==> config.mk <==
export PLATFORM = ihp-sg13g2
export DESIGN_NAME = examp_every_capture
export DESIGN_NICKNAME = d
export VERILOG_FILES = /design/src/rtl/examp_every_capture.sv
export SDC_FILE = /design/constraint.sdc
export NUM_CORES = 1
export LEC_CHECK = 0
export BUFFER_PORTS_ARGS = -buffer_cell sg13g2_buf_2
export CORE_UTILIZATION = 55
export CTS_CLUSTER_DIAMETER = 40
export DETAILED_ROUTE_END_ITERATION = 8
export MAX_ROUTING_LAYER = Metal4
export PLACE_DENSITY_LB_ADDON = 0.15
export SYNTH_ARGS = -nofsm -noshare
export SYNTH_HDL_FRONTEND = slang
export SYNTH_SLANG_ARGS = --single-unit
==> constraint.sdc <==
create_clock -name clk -period 2.05 [get_ports clk]
set_input_delay 0.1025 -clock clk [delete_from_list [all_inputs] [get_ports clk]]
set_output_delay 0.1025 -clock clk [all_outputs]
set_load 0.005 [all_outputs]
==> src/rtl/examp_every_capture.sv <==
// examp_every_capture
//
// Capture stage for the every-signal output block. The three asynchronous
// upstream outputs are brought into the clk domain through two-flop
// synchronizers. Any disagreement between them sets a sticky flag. The
// synchronized o is debounced into a clean level, and each debounced edge is
// offered as a single-entry event over a valid/ready handshake. Rising level
// flips are counted with saturation.
//
// Ports:
//   clk        in   sole clock, rising edge
//   rst        in   asynchronous active-high reset
//   o          in   asynchronous upstream signal (debounced)
//   tempa      in   asynchronous upstream signal (compared only)
//   tempb      in   asynchronous upstream signal (compared only)
//   clr        in   synchronous clear of mismatch and rise_count
//   evt_ready  in   consumer accepts the pending event
//   evt_valid  out  event pending
//   evt_rise   out  event polarity, 1 = rising, 0 = falling
//   evt_drop   out  one-cycle pulse when an event is lost to backpressure
//   level      out  debounced o
//   mismatch   out  sticky disagreement flag
//   rise_count out  saturating count of rising level flips
module examp_every_capture #(
    parameter int DEBOUNCE = 4,
    parameter int CNT_W    = 8
) (
    input  logic             clk,
    input  logic             rst,
    input  logic             o,
    input  logic             tempa,
    input  logic             tempb,
    input  logic             clr,
    input  logic             evt_ready,
    output logic             evt_valid,
    output logic             evt_rise,
    output logic             evt_drop,
    output logic             level,
    output logic             mismatch,
    output logic [CNT_W-1:0] rise_count
);

    typedef enum logic {
        STABLE   = 1'b0,
        CHANGING = 1'b1
    } state_t;

    localparam logic [7:0]       DB_LAST = 8'(DEBOUNCE - 1);
    localparam logic [CNT_W-1:0] CNT_MAX = {CNT_W{1'b1}};

    // Two-flop synchronizers
    logic o_p0, a_p0, b_p0;
    logic s_o, s_a, s_b;

    always_ff @(posedge clk or posedge rst) begin
        if (rst) begin
            o_p0 <= 1'b0;
            a_p0 <= 1'b0;
            b_p0 <= 1'b0;
            s_o  <= 1'b0;
            s_a  <= 1'b0;
            s_b  <= 1'b0;
        end else begin
            o_p0 <= o;
            a_p0 <= tempa;
            b_p0 <= tempb;
            s_o  <= o_p0;
            s_a  <= a_p0;
            s_b  <= b_p0;
        end
    end

    // Sticky mismatch; a fresh disagreement outranks clr
    logic disagree;
    assign disagree = (s_o != s_a) || (s_o != s_b);

    always_ff @(posedge clk or posedge rst) begin
        if (rst) begin
            mismatch <= 1'b0;
        end else if (disagree) begin
            mismatch <= 1'b1;
        end else if (clr) begin
            mismatch <= 1'b0;
        end
    end

    // Debounce FSM
    state_t     state, state_next;
    logic [7:0] cnt, cnt_next;
    logic       level_next;
    logic       new_evt;

    always_ff @(posedge clk or posedge rst) begin
        if (rst) begin
            state <= STABLE;
            cnt   <= 8'd0;
            level <= 1'b0;
        end else begin
            state <= state_next;
            cnt   <= cnt_next;
            level <= level_next;
        end
    end

    always_comb begin
        state_next = state;
        cnt_next   = cnt;
        level_next = level;
        new_evt    = 1'b0;
        case (state)
            STABLE: begin
                if (s_o != level) begin
                    // A single-cycle debounce accepts the change immediately
                    if (DEBOUNCE == 1) begin
                        level_next = s_o;
                        cnt_next   = 8'd0;
                        new_evt    = 1'b1;
                    end else begin
                        state_next = CHANGING;
                        cnt_next   = 8'd1;
                    end
                end
            end
            CHANGING: begin
                if (s_o == level) begin
                    state_next = STABLE;
                    cnt_next   = 8'd0;
                end else if (cnt == DB_LAST) begin
                    level_next = s_o;
                    state_next = STABLE;
                    cnt_next   = 8'd0;
                    new_evt    = 1'b1;
                end else begin
                    cnt_next = cnt + 8'd1;
                end
            end
            default: begin
                state_next = STABLE;
                cnt_next   = 8'd0;
            end
        endcase
    end

    // Single-entry event register; a held, unaccepted event is never replaced
    always_ff @(posedge clk or posedge rst) begin
        if (rst) begin
            evt_valid <= 1'b0;
            evt_rise  <= 1'b0;
            evt_drop  <= 1'b0;
        end else begin
            evt_drop <= 1'b0;
            if (new_evt) begin
                if (!evt_valid || evt_ready) begin
                    evt_valid <= 1'b1;
                    evt_rise  <= level_next;
                end else begin
                    evt_drop <= 1'b1;
                end
            end else if (evt_valid && evt_ready) begin
                evt_valid <= 1'b0;
            end
        end
    end

    // Rising flips are counted whether or not their event was delivered
    logic rise_flip;
    assign rise_flip = new_evt && level_next;

    always_ff @(posedge clk or posedge rst) begin
        if (rst) begin
            rise_count <= '0;
        end else if (clr) begin
            rise_count <= '0;
        end else if (rise_flip && (rise_count != CNT_MAX)) begin
            rise_count <= rise_count + 1'b1;
        end
    end

endmodule

==> results of run 1 <==
## layout make-up
type | instances | area (um2) | share of cell area (%)
inverters | 9 | 49.0 | 1.78
clock buffers | 5 | 45.4 | 1.65
multi-input cells | 96 | 1020 | 37.1
flip-flops and latches | 28 | 1370 | 49.8
repair buffers | 28 | 265 | 9.62
## synthesized netlist by cell type (all sizes together)
cell and count:
a221oi 2, or4 2, nand2b 3, nand3b 1, inv 9, nor2b 6
nand4 4, and2 4, xor2 2, xnor2 1, nand2 7, buf 4
and3 3, a21o 4, nor2 9, nor4 4, a21oi 4, mux2 4
dfrbpq 28, nand3 9, o21ai 13, nor3 11, or3 1, and4 2
## flip-flops by register name, summed over array words and instances (netlist names)
name,cells
cnt,8
rise_count,8
a_p0,1
b_p0,1
evt_drop,1
evt_rise,1
evt_valid,1
level,1
mismatch,1
o_p0,1
s_a,1
s_b,1
s_o,1
state,1
## through the flow
step	hold slack, ns	std cells
2_1_floorplan	0.135	137
3_3_place_gp	0.184	158
3_5_place_dp	0.184	158
4_1_cts	0.106	166
5_1_grt	0.0933	166
6_report	0.129	166
## worst max-delay path, cell delays in order, from the launching register on
cell      delay [ns]
dfrbpq_1        0.24
nand3b_1        0.23
nor4_2          0.28
nand4_1         0.18
a221oi_1        0.19
## metal layers
metal / vias up / part of all wire (%) / routed length [um] / track usage (%)
Metal5: - / 0 / 0 / -
Metal4: 0 / 3.5 / 134 / 0.188
Metal3: 27 / 43 / 1640 / 8.12
Metal2: 476 / 54 / 2050 / 14.8
Metal1: 568 / - / - / -
## kinds of logic after synthesis
| group | share of synthesized area (%) |
|---|---|
| simple gates | 27.1 |
| xor+xnor | 1.76 |
| buf+inv | 3.51 |
| flops | 55.3 |
| compound gates | 9.44 |
| mux | 2.93 |
## final timing paths
path	startpoint	to	slack, ns
setup / recovery	cnt[1]	rise_count[2]	0.80
hold / removal	evt_ready	evt_valid	0.13
setup reg to reg	cnt[1]	rise_count[2]	0.80
hold reg to reg	a_p0	s_a	0.20
max in group asynchronous	rst	rise_count[7]	1.41
min in group asynchronous	rst	o_p0	0.18
## power groups by stage
stage	combinational, mW	clock (mW)	sequential, mW
3_5_place_dp	0.171	0	0.828
2_1_floorplan	0.129	0	0.821
4_1_cts	0.178	0.161	0.810
5_1_grt	0.204	0.180	0.812
3_3_place_gp	0.168	0	0.824
6_report	0.177	0.150	0.812
==> key figures, run 1 <==
Outcome
  • Run status: finished, final reports clean

Die
  • Row count: 17
  • Die Y: 102 um
  • Io pins: 20
  • Tap Count: 0
  • Die Wd: 102 um
  • Initial Utilization: 57.9%
  • Die ar.: 10,400 um2
  • Core area: 4290 um2

Worst setup path
  • WP data required: 2.12 ns
  • CP max FO: 6
  • Critical path class: flop to flop
  • R2R depth: 4
  • CP endpoint kind: flop
  • Critical Path AT: 1.31 ns
  • CP Launch Type: flop

Timing
  • Pins over their fanout limit: 0
  • FMAX: 801 MHz
  • Final setup vio count: 0
  • Fin crit share: 60.9%
  • RSZ-0062 raised after global routing: false
  • Setup TNS: 0 ns
  • Slew Viols, Final: 0
  • Worst-Margin Slew: 0.290 ns
  • Min Clock Period, post-route: 1.25 ns
  • Setup Skew: 0.0128 ns
  • Final Hold Viols: 0
  • Final worst slack: 0.802 ns
  • Rel. slew slack: 88.4%

Route
  • DRT Wirelength: 3830 um
  • Vias: 1,071
  • TritonRoute pass-1 iters: 4
  • Post-DRT Antenna Nets: 0
  • Detailed Route Iter0 Violations: 86
  • Drt wl/cell: 23.0 um
  • Via/cell ratio: 6.45
  • # DRC: 0

Global route
  • Grt ovf: 0
  • Total GRT Usage: 7.75%
  • Pin count of the biggest net entering global routing: 9
  • First-pass GRT wire length: 6440 um
  • Number of global-route vias before repair: 1,062
  • Initial antenna violation count: 0

Synthesis
  • Synth area leader: dfrbpq_1
  • Net Count, Synth: 144
  • Distinct cells, synth: 29
  • Mean post-synth cell area: 18.1 um2
  • Cells after Synth: 137
  • Largest cells by area after synthesis: dfrbpq_1 (55%), o21ai_1 (4.8%), nand3_1 (3.3%)
  • Top-area cell type share of the netlist area: 55.3%
  • Sequential share of the synthesized area: 55.3%
  • Post-synthesis cell area: 2480 um2
  • Number of synthesized register bits: 28
  • Synth warnings: 1

Power and ir drop
  • Internal power: 896 uW
  • Sw frac: 21.3%
  • Psw: 242 uW
  • Flop pwr share: 71.3%
  • Comb power frac: 15.5%
  • P_leak: 111 nW
  • Worst vdd ir: 0.00255 V
  • Pwr per Cell Area: 414 nW/um2
  • Total power: 1.14 mW
  • Clock power frac: 13.2%

Placed design
  • Detailed Place HPWL: 2950 um
  • Placed inst area: 2660 um2
  • Number of buffers added on ports: 19
  • GP Congestion: 0.596
  • Worst slack, placed: 0.804 ns

Clock network
  • Reg clk slew, reported paths: 0.08 ns
  • Worst-Skew Late Latency: 0.21 ns
  • Number of CTS-inserted buffers: 5
  • TritonCTS clock tree: built
  • CTS Root Cell: buf_2
  • Post CTS Setup Buffer Count: 0
  • CTS hold repair buffers: 3
  • Sink Count: 28
  • Clock buffer depth: 2
  • H-tree depth: 2
  • Resize count post-CTS: 0

Hold path
  • Hold Path Class: input port to flop
  • Worst Hold Path Cells: 3

Final layout
  • Number of diodes: 0
  • Final Instance Area: 2750 um2
  • Fillers: 204
  • Final Util: 64.2%
  • Share of cells above drive strength 1: 18.1%
  • Commonest non-fill, non-tap cells in the layout: dfrbpq_1 (28), buf_2 (24), o21ai_1 (13), inv_1 (9), nand3_1 (9)
  • Final net count: 175
  • Commonest non-fill, non-tap cell in the layout: dfrbpq_1
  • Area delta synth->final: 11.0%

Job
  • Max Cap Viol: 0
Note: power is estimated with default switching activity, not from simulation.
==> run 2: changes to the inputs <==
clock period = 1.2 ns   (was 2.05 ns; I/O delays follow)
==> run 2 against run 1 <==
Via count grew 6.4%; total power grew 75%; routed wire length grew 7.4%; first-iteration DRC count grew 3.5%; critical path type unchanged; critical path depth is the same; die area is the same; setup slack lost 0.74 ns.
==> key figures, run 2 (same netlist as run 1, synthesis figures left out) <==
Outcome
  • Run status: finished, final reports clean (unchanged)

Die
  • Row count: 17 (unchanged)
  • Die Y: 102 um (unchanged)
  • Initial Utilization: 57.9% (unchanged)
  • Die Wd: 102 um (unchanged)
  • Tap Count: 0 (unchanged)
  • Core area: 4290 um2 (unchanged)
  • Io pins: 20 (unchanged)
  • Die ar.: 10,400 um2 (unchanged)

Timing
  • Fin crit share: 94.8% (was 60.9%)
  • Worst-Margin Slew: 0.257 ns (was 0.290 ns)
  • Final worst slack: 0.0624 ns (was 0.802 ns)
  • Min Clock Period, post-route: 1.14 ns (was 1.25 ns)
  • Final Hold Viols: 0 (unchanged)
  • Pins over their fanout limit: 0 (unchanged)
  • Final setup vio count: 0 (unchanged)
  • Slew Viols, Final: 0 (unchanged)
  • Final hold slack: 0.0763 ns (was 0.129 ns)
  • FMAX: 879 MHz (was 801 MHz)
  • Setup Skew: 0.0104 ns (was 0.0128 ns)
  • Rel. slew slack: 89.7% (was 88.4%)

Worst setup path
  • Crit-path max cell delay: 0.30 ns (was 0.28 ns)
  • WP data required: 1.30 ns (was 2.12 ns)
  • CP endpoint kind: flop (unchanged)
  • Crit-path slowest cell: or4_1 (was nor4_2)
  • CP Cell Sequence: nand3b_1, or4_1, nor3_2, mux2_1 (was nand3b_1, nor4_2, nand4_1, a221oi_1)
  • CP max FO: 5 (was 6)
  • Critical Path AT: 1.23 ns (was 1.31 ns)
  • CP bufs+invs: 0 (unchanged)
  • Critical path class: flop to flop (unchanged)
  • CP Launch Type: flop (unchanged)
  • CP top delay family: simple AND/OR/NAND/NOR gates (unchanged)

Clock network
  • Worst-Skew Late Latency: 0.21 ns (about the same)
  • Sink Count: 28 (unchanged)
  • CTS Root Cell: buf_2 (unchanged)
  • Number of CTS-inserted buffers: 5 (unchanged)
  • Clock buffer depth: 2 (unchanged)
  • Reg clk slew, reported paths: 0.08 ns (about the same)
  • H-tree depth: 2 (unchanged)
  • TritonCTS clock tree: built (unchanged)

Route
  • WL Metal4: 184 um (was 134 um)
  • Via/cell ratio: 6.40 (was 6.45)
  • Post-DRT Antenna Nets: 0 (unchanged)
  • Drt wl/cell: 23.1 um (was 23.0 um)
  • Metal3 WL: 1650 um (was 1640 um)
  • DRT Wirelength: 4110 um (was 3830 um)
  • Detailed Route Iter0 Violations: 89 (was 86)
  • Metal2 Wirelength: 2270 um (was 2050 um)
  • TritonRoute pass-1 iters: 4 (unchanged)
  • Top sig layer: Metal4 (unchanged)
  • # DRC: 0 (unchanged)
  • Vias: 1,140 (was 1,071)

Power and ir drop
  • P_leak: 106 nW (was 111 nW)
  • Worst vdd ir: 0.00665 V (was 0.00255 V)
  • Pwr per Cell Area: 697 nW/um2 (was 414 nW/um2)

Job
  • Max Cap Viol: 0 (unchanged)

Final layout
  • Commonest non-fill, non-tap cells in the layout: dfrbpq_1 (25), buf_2 (25), buf_1 (16), o21ai_1 (13) (was dfrbpq_1 (28), buf_2 (24), o21ai_1 (13), inv_1 (9), nand3_1 (9))
  • Number of diodes: 0 (unchanged)
  • Final net count: 187 (was 175)
  • Largest regs: cnt (8), rise_count (8) (unchanged)
  • Fillers: 194 (was 204)
  • Share of cells above drive strength 1: 20.8% (was 18.1%)
  • Multi-input combinational cell area: 1030 um2 (was 1020 um2)
  • Area delta synth->final: 15.5% (was 11.0%)
  • Register area: 1380 um2 (was 1370 um2)

Global route
  • Pin count of the biggest net entering global routing: 9 (unchanged)
  • Number of global-route vias before repair: 1,117 (was 1,062)
  • Total GRT Usage: 8.07% (was 7.75%)
  • Grt ovf: 0 (unchanged)
  • First-pass GRT wire length: 6770 um (was 6440 um)
  • Initial antenna violation count: 0 (unchanged)

Placed design
  • Worst slack, placed: 0.0639 ns (was 0.804 ns)
  • GP Congestion: 0.593 (was 0.596)
  • Number of buffers added on ports: 19 (unchanged)
  • Detailed Place HPWL: 3080 um (was 2950 um)

Hold path
  • Hold Path Class: input port to flop (unchanged)
run 2: final cells by class:
cell class,instances,share of cell area [%]
multi-input combinational,96,36.0
timing repair buffer,40,12.6
clock buffer,5,1.58
sequential,28,48.1
inverter,9,1.71
run 2: routing by layer:
layer,up-vias,global-route usage (%)
Metal1,592,-
Metal2,502,15.9
Metal3,46,8.22
Metal4,0,0
Metal5,-,-
run 2: worst min-delay path: stages:
cell and delay, ns:
buf_2 0.07, nand2b_1 0.08, o21ai_1 0.04
run 2: per-stage QoR:
| step | total power [mW] | instances | area (um2) | utilization [%] | setup TNS [ns] |
|---|---|---|---|---|---|
| 6_report | 2.00 | 178 | 2860 | 66.8 | 0 |
| 5_1_grt | 2.09 | 178 | 2860 | 66.8 | -0.00561 |
| 4_1_cts | 1.99 | 174 | 2820 | 65.7 | 0 |
| 3_5_place_dp | 1.74 | 166 | 2720 | 63.5 | 0 |
| 3_3_place_gp | 1.73 | 166 | 2720 | 63.5 | 0 |
| 2_1_floorplan | 1.62 | 137 | 2480 | - | 0 |
run 2: path summary, 6_finish.rpt:
path / cells after the start / end / start / slack, ns
setup reg to reg: 4 / rise_count[4] / cnt[2] / 0.06
max in group asynchronous: 3 / cnt[5] / rst / 0.75
setup / recovery: 4 / rise_count[4] / cnt[2] / 0.06
hold / removal: 3 / mismatch / clr / 0.08
hold reg to reg: 0 / s_a / a_p0 / 0.20
min in group asynchronous: 2 / cnt[1] / rst / 0.14
run 2: report_power, final:
part / internal [mW] / total, mW / switching [mW]
logic: 0.132 / 0.341 / 0.208
registers: 1.35 / 1.39 / 0.0480
clock network: 0.0841 / 0.262 / 0.178
run 2: repair_timing:
action | CTS | global route
setup buffers | 0 | 4
hold buffers | 3 | 0
gates resized for setup | 0 | 5
setup endpoints to repair | 0 | 5
endpoints found under the hold margin | 3 | 0
==> run 3: changes to the inputs <==
CELL_PAD_IN_SITES_DETAIL_PLACEMENT = 0   (was not set)
CELL_PAD_IN_SITES_GLOBAL_PLACEMENT = 1   (was not set)
CORE_UTILIZATION = 46   (was 55)
PLACE_DENSITY = 0.84   (was not set)
PLACE_DENSITY_LB_ADDON = not set   (was 0.15)
==> run 3 against run 2 <==
Fmax grew 1.6%; clock power rose by 33%; via count is 2.5% lower; flip-flop and latch count unchanged; largest power group unchanged.
==> key figures, run 3 (same netlist as run 1, synthesis figures left out) <==
Power and ir drop
  • P_leak: 162 nW (was 106 nW)
  • Pwr per Cell Area: 730 nW/um2 (was 697 nW/um2)
  • Worst vdd ir: 0.00805 V (was 0.00665 V)

Timing
  • Final Hold Viols: 0 (unchanged)
  • Final hold slack: 0.0868 ns (was 0.0763 ns)
  • Rel. slew slack: 90.0% (was 89.7%)
  • Fin crit share: 93.3% (was 94.8%)
  • Pins over their fanout limit: 0 (unchanged)
  • Setup TNS: 0 ns (unchanged)
  • Final setup vio count: 0 (unchanged)
  • Slew Viols, Final: 0 (unchanged)
  • Setup Skew: 0.00661 ns (was 0.0104 ns)
  • FMAX: 893 MHz (was 879 MHz)
  • Worst-Margin Slew: 0.251 ns (was 0.257 ns)
  • Min Clock Period, post-route: 1.12 ns (was 1.14 ns)

Final layout
  • Area delta synth->final: 15.5% (unchanged)
  • Largest regs: cnt (8), rise_count (8) (unchanged)
  • Final Util: 54.7% (was 66.8%)
  • Number of diodes: 0 (unchanged)
  • Commonest non-fill, non-tap cells in the layout: dfrbpq_1 (27), buf_2 (21), o21ai_1 (13), buf_1 (13) (was dfrbpq_1 (25), buf_2 (25), buf_1 (16), o21ai_1 (13))
  • Post-Layout Cell Count: 176 (was 178)
  • Final net count: 185 (was 187)
  • Fillers: 293 (was 194)
  • Share of cells above drive strength 1: 19.3% (was 20.8%)
  • Commonest non-fill, non-tap cell in the layout: dfrbpq_1

Route
  • Via/cell ratio: 6.32 (was 6.40)
  • Vias: 1,112 (was 1,140)
  • Drt wl/cell: 22.7 um (was 23.1 um)
  • # DRC: 0 (unchanged)
  • DRT Wirelength: 4000 um (was 4110 um)
  • Detailed Route Iter0 Violations: 91 (was 89)
  • TritonRoute pass-1 iters: 6 (was 4)
  • Post-DRT Antenna Nets: 0 (unchanged)

Worst setup path
  • CP Launch Type: flop (unchanged)
  • Crit-path max cell delay: 0.23 ns (was 0.30 ns)
  • Critical path origin: cnt[0] (was cnt[2])
  • CP Cell Sequence: nand3b_1, nor4_2, buf_2, nand3_1, a221oi_1 (was nand3b_1, or4_1, nor3_2, mux2_1)
  • CP max FO: 5 (unchanged)
  • CP endpoint kind: flop (unchanged)
  • Critical Path AT: 1.19 ns (was 1.23 ns)
  • Critical path class: flop to flop (unchanged)
  • Crit-path slowest cell: dfrbpq_1 (was or4_1)
  • CP top delay family: simple AND/OR/NAND/NOR gates (unchanged)
  • WP data required: 1.27 ns (was 1.30 ns)
  • Worst flop-to-flop path startpoint: cnt[0] (was cnt[2])
  • CP bufs+invs: 1 (was 0)

Placed design
  • Number of buffers added on ports: 19 (unchanged)
  • Detailed Place HPWL: 2900 um (was 3080 um)
  • GP Congestion: 0.584 (was 0.593)
  • DP Cell Count: 165 (was 166)

Clock network
  • Worst-Skew Late Latency: 0.20 ns (was 0.21 ns)
  • Clock buffer depth: 2 (unchanged)
  • Reg clk slew, reported paths: 0.05 ns (was 0.08 ns)
  • Sink Count: 28 (unchanged)
  • CTS Root Cell: buf_4 (was buf_2)
  • Number of CTS-inserted buffers: 5 (unchanged)
  • TritonCTS clock tree: built (unchanged)
  • H-tree depth: 2 (unchanged)

Hold path
  • Hold Path Class: input port to flop (unchanged)
  • Hold Path Origin: evt_ready (was clr)

Die
  • Die Wd: 108 um (was 102 um)
  • Core area: 5240 um2 (was 4290 um2)
  • Die Y: 108 um (was 102 um)
  • Die ar.: 11,800 um2 (was 10,400 um2)
  • Initial Utilization: 47.3% (was 57.9%)
  • Tap Count: 0 (unchanged)
  • Io pins: 20 (unchanged)
  • Row count: 19 (was 17)

Global route
  • Total GRT Usage: 6.98% (was 8.07%)
  • Number of global-route vias before repair: 1,061 (was 1,117)
  • Initial antenna violation count: 0 (unchanged)
  • Pin count of the biggest net entering global routing: 9 (unchanged)
  • Grt ovf: 0 (unchanged)
  • First-pass GRT wire length: 6490 um (was 6770 um)

Outcome
  • Run status: finished, final reports clean (unchanged)

Job
  • Max Cap Viol: 0 (unchanged)
run 3: changes by cell type in the layout (fill, tap and decap cells not counted), sizes merged:
cell and change:
buf -2
run 3: repair_timing:
action,in CTS,in global routing
gates resized for setup,0,1
setup endpoints to repair,0,5
setup buffers,0,3
hold endpoints to repair,3,0
hold buffers,3,0
run 3: layout make-up:
| cell class | instances | area, um2 | share of cell area, % |
|---|---|---|---|
| Inverter | 9 | 49.0 | 1.71 |
| Clock buffer | 5 | 72.6 | 2.53 |
| Sequential cell | 28 | 1370 | 47.9 |
| Timing Repair Buffer | 38 | 348 | 12.2 |
| Multi-Input combinational cell | 96 | 1020 | 35.7 |
run 3: power breakdown:
part           internal (mW)  total (mW)  switching (mW)
sequential              1.35        1.40          0.0500
combinational          0.130       0.341           0.211
clock                  0.154       0.348           0.194
run 3: stage by stage:
stage | power [mW] | area, um2 | setup slack (ns)
6_report | 2.09 | 2860 | 0.0807
5_1_grt | 2.18 | 2860 | -0.0131
4_1_cts | 2.09 | 2830 | 0.0654
3_5_place_dp | 1.74 | 2710 | 0.0739
3_3_place_gp | 1.72 | 2710 | 0.102
2_1_floorplan | 1.62 | 2480 | 0.0939
run 3: routing by layer:
layer / vias up / wire [um] / share of wire [%] / track usage, %
Metal2: 496 / 2260 / 57 / 14.0
Metal3: 25 / 1650 / 41 / 6.95
Metal5: - / 0 / 0 / -
Metal4: 0 / 81 / 2.0 / 0
Metal1: 591 / - / - / -
run 3: final timing paths:
path,endpoint,slack [ns],depth (start not counted)
setup / recovery,rise_count[6],0.08,5
hold / removal,evt_drop,0.09,3
setup reg to reg,rise_count[6],0.08,5
hold reg to reg,s_o,0.20,0
max in group asynchronous,evt_valid,0.71,3
min in group asynchronous,cnt[3],0.21,2
run 3: worst reg2reg max path, delay by kind of cell (launching register included):
kind / cells / stage delay (ns)
AND/OR/NAND/NOR: 3 / 0.46
AO/OA/AOI/OAI: 1 / 0.16
buffers and inverters: 1 / 0.14
flip-flops: 1 / 0.23
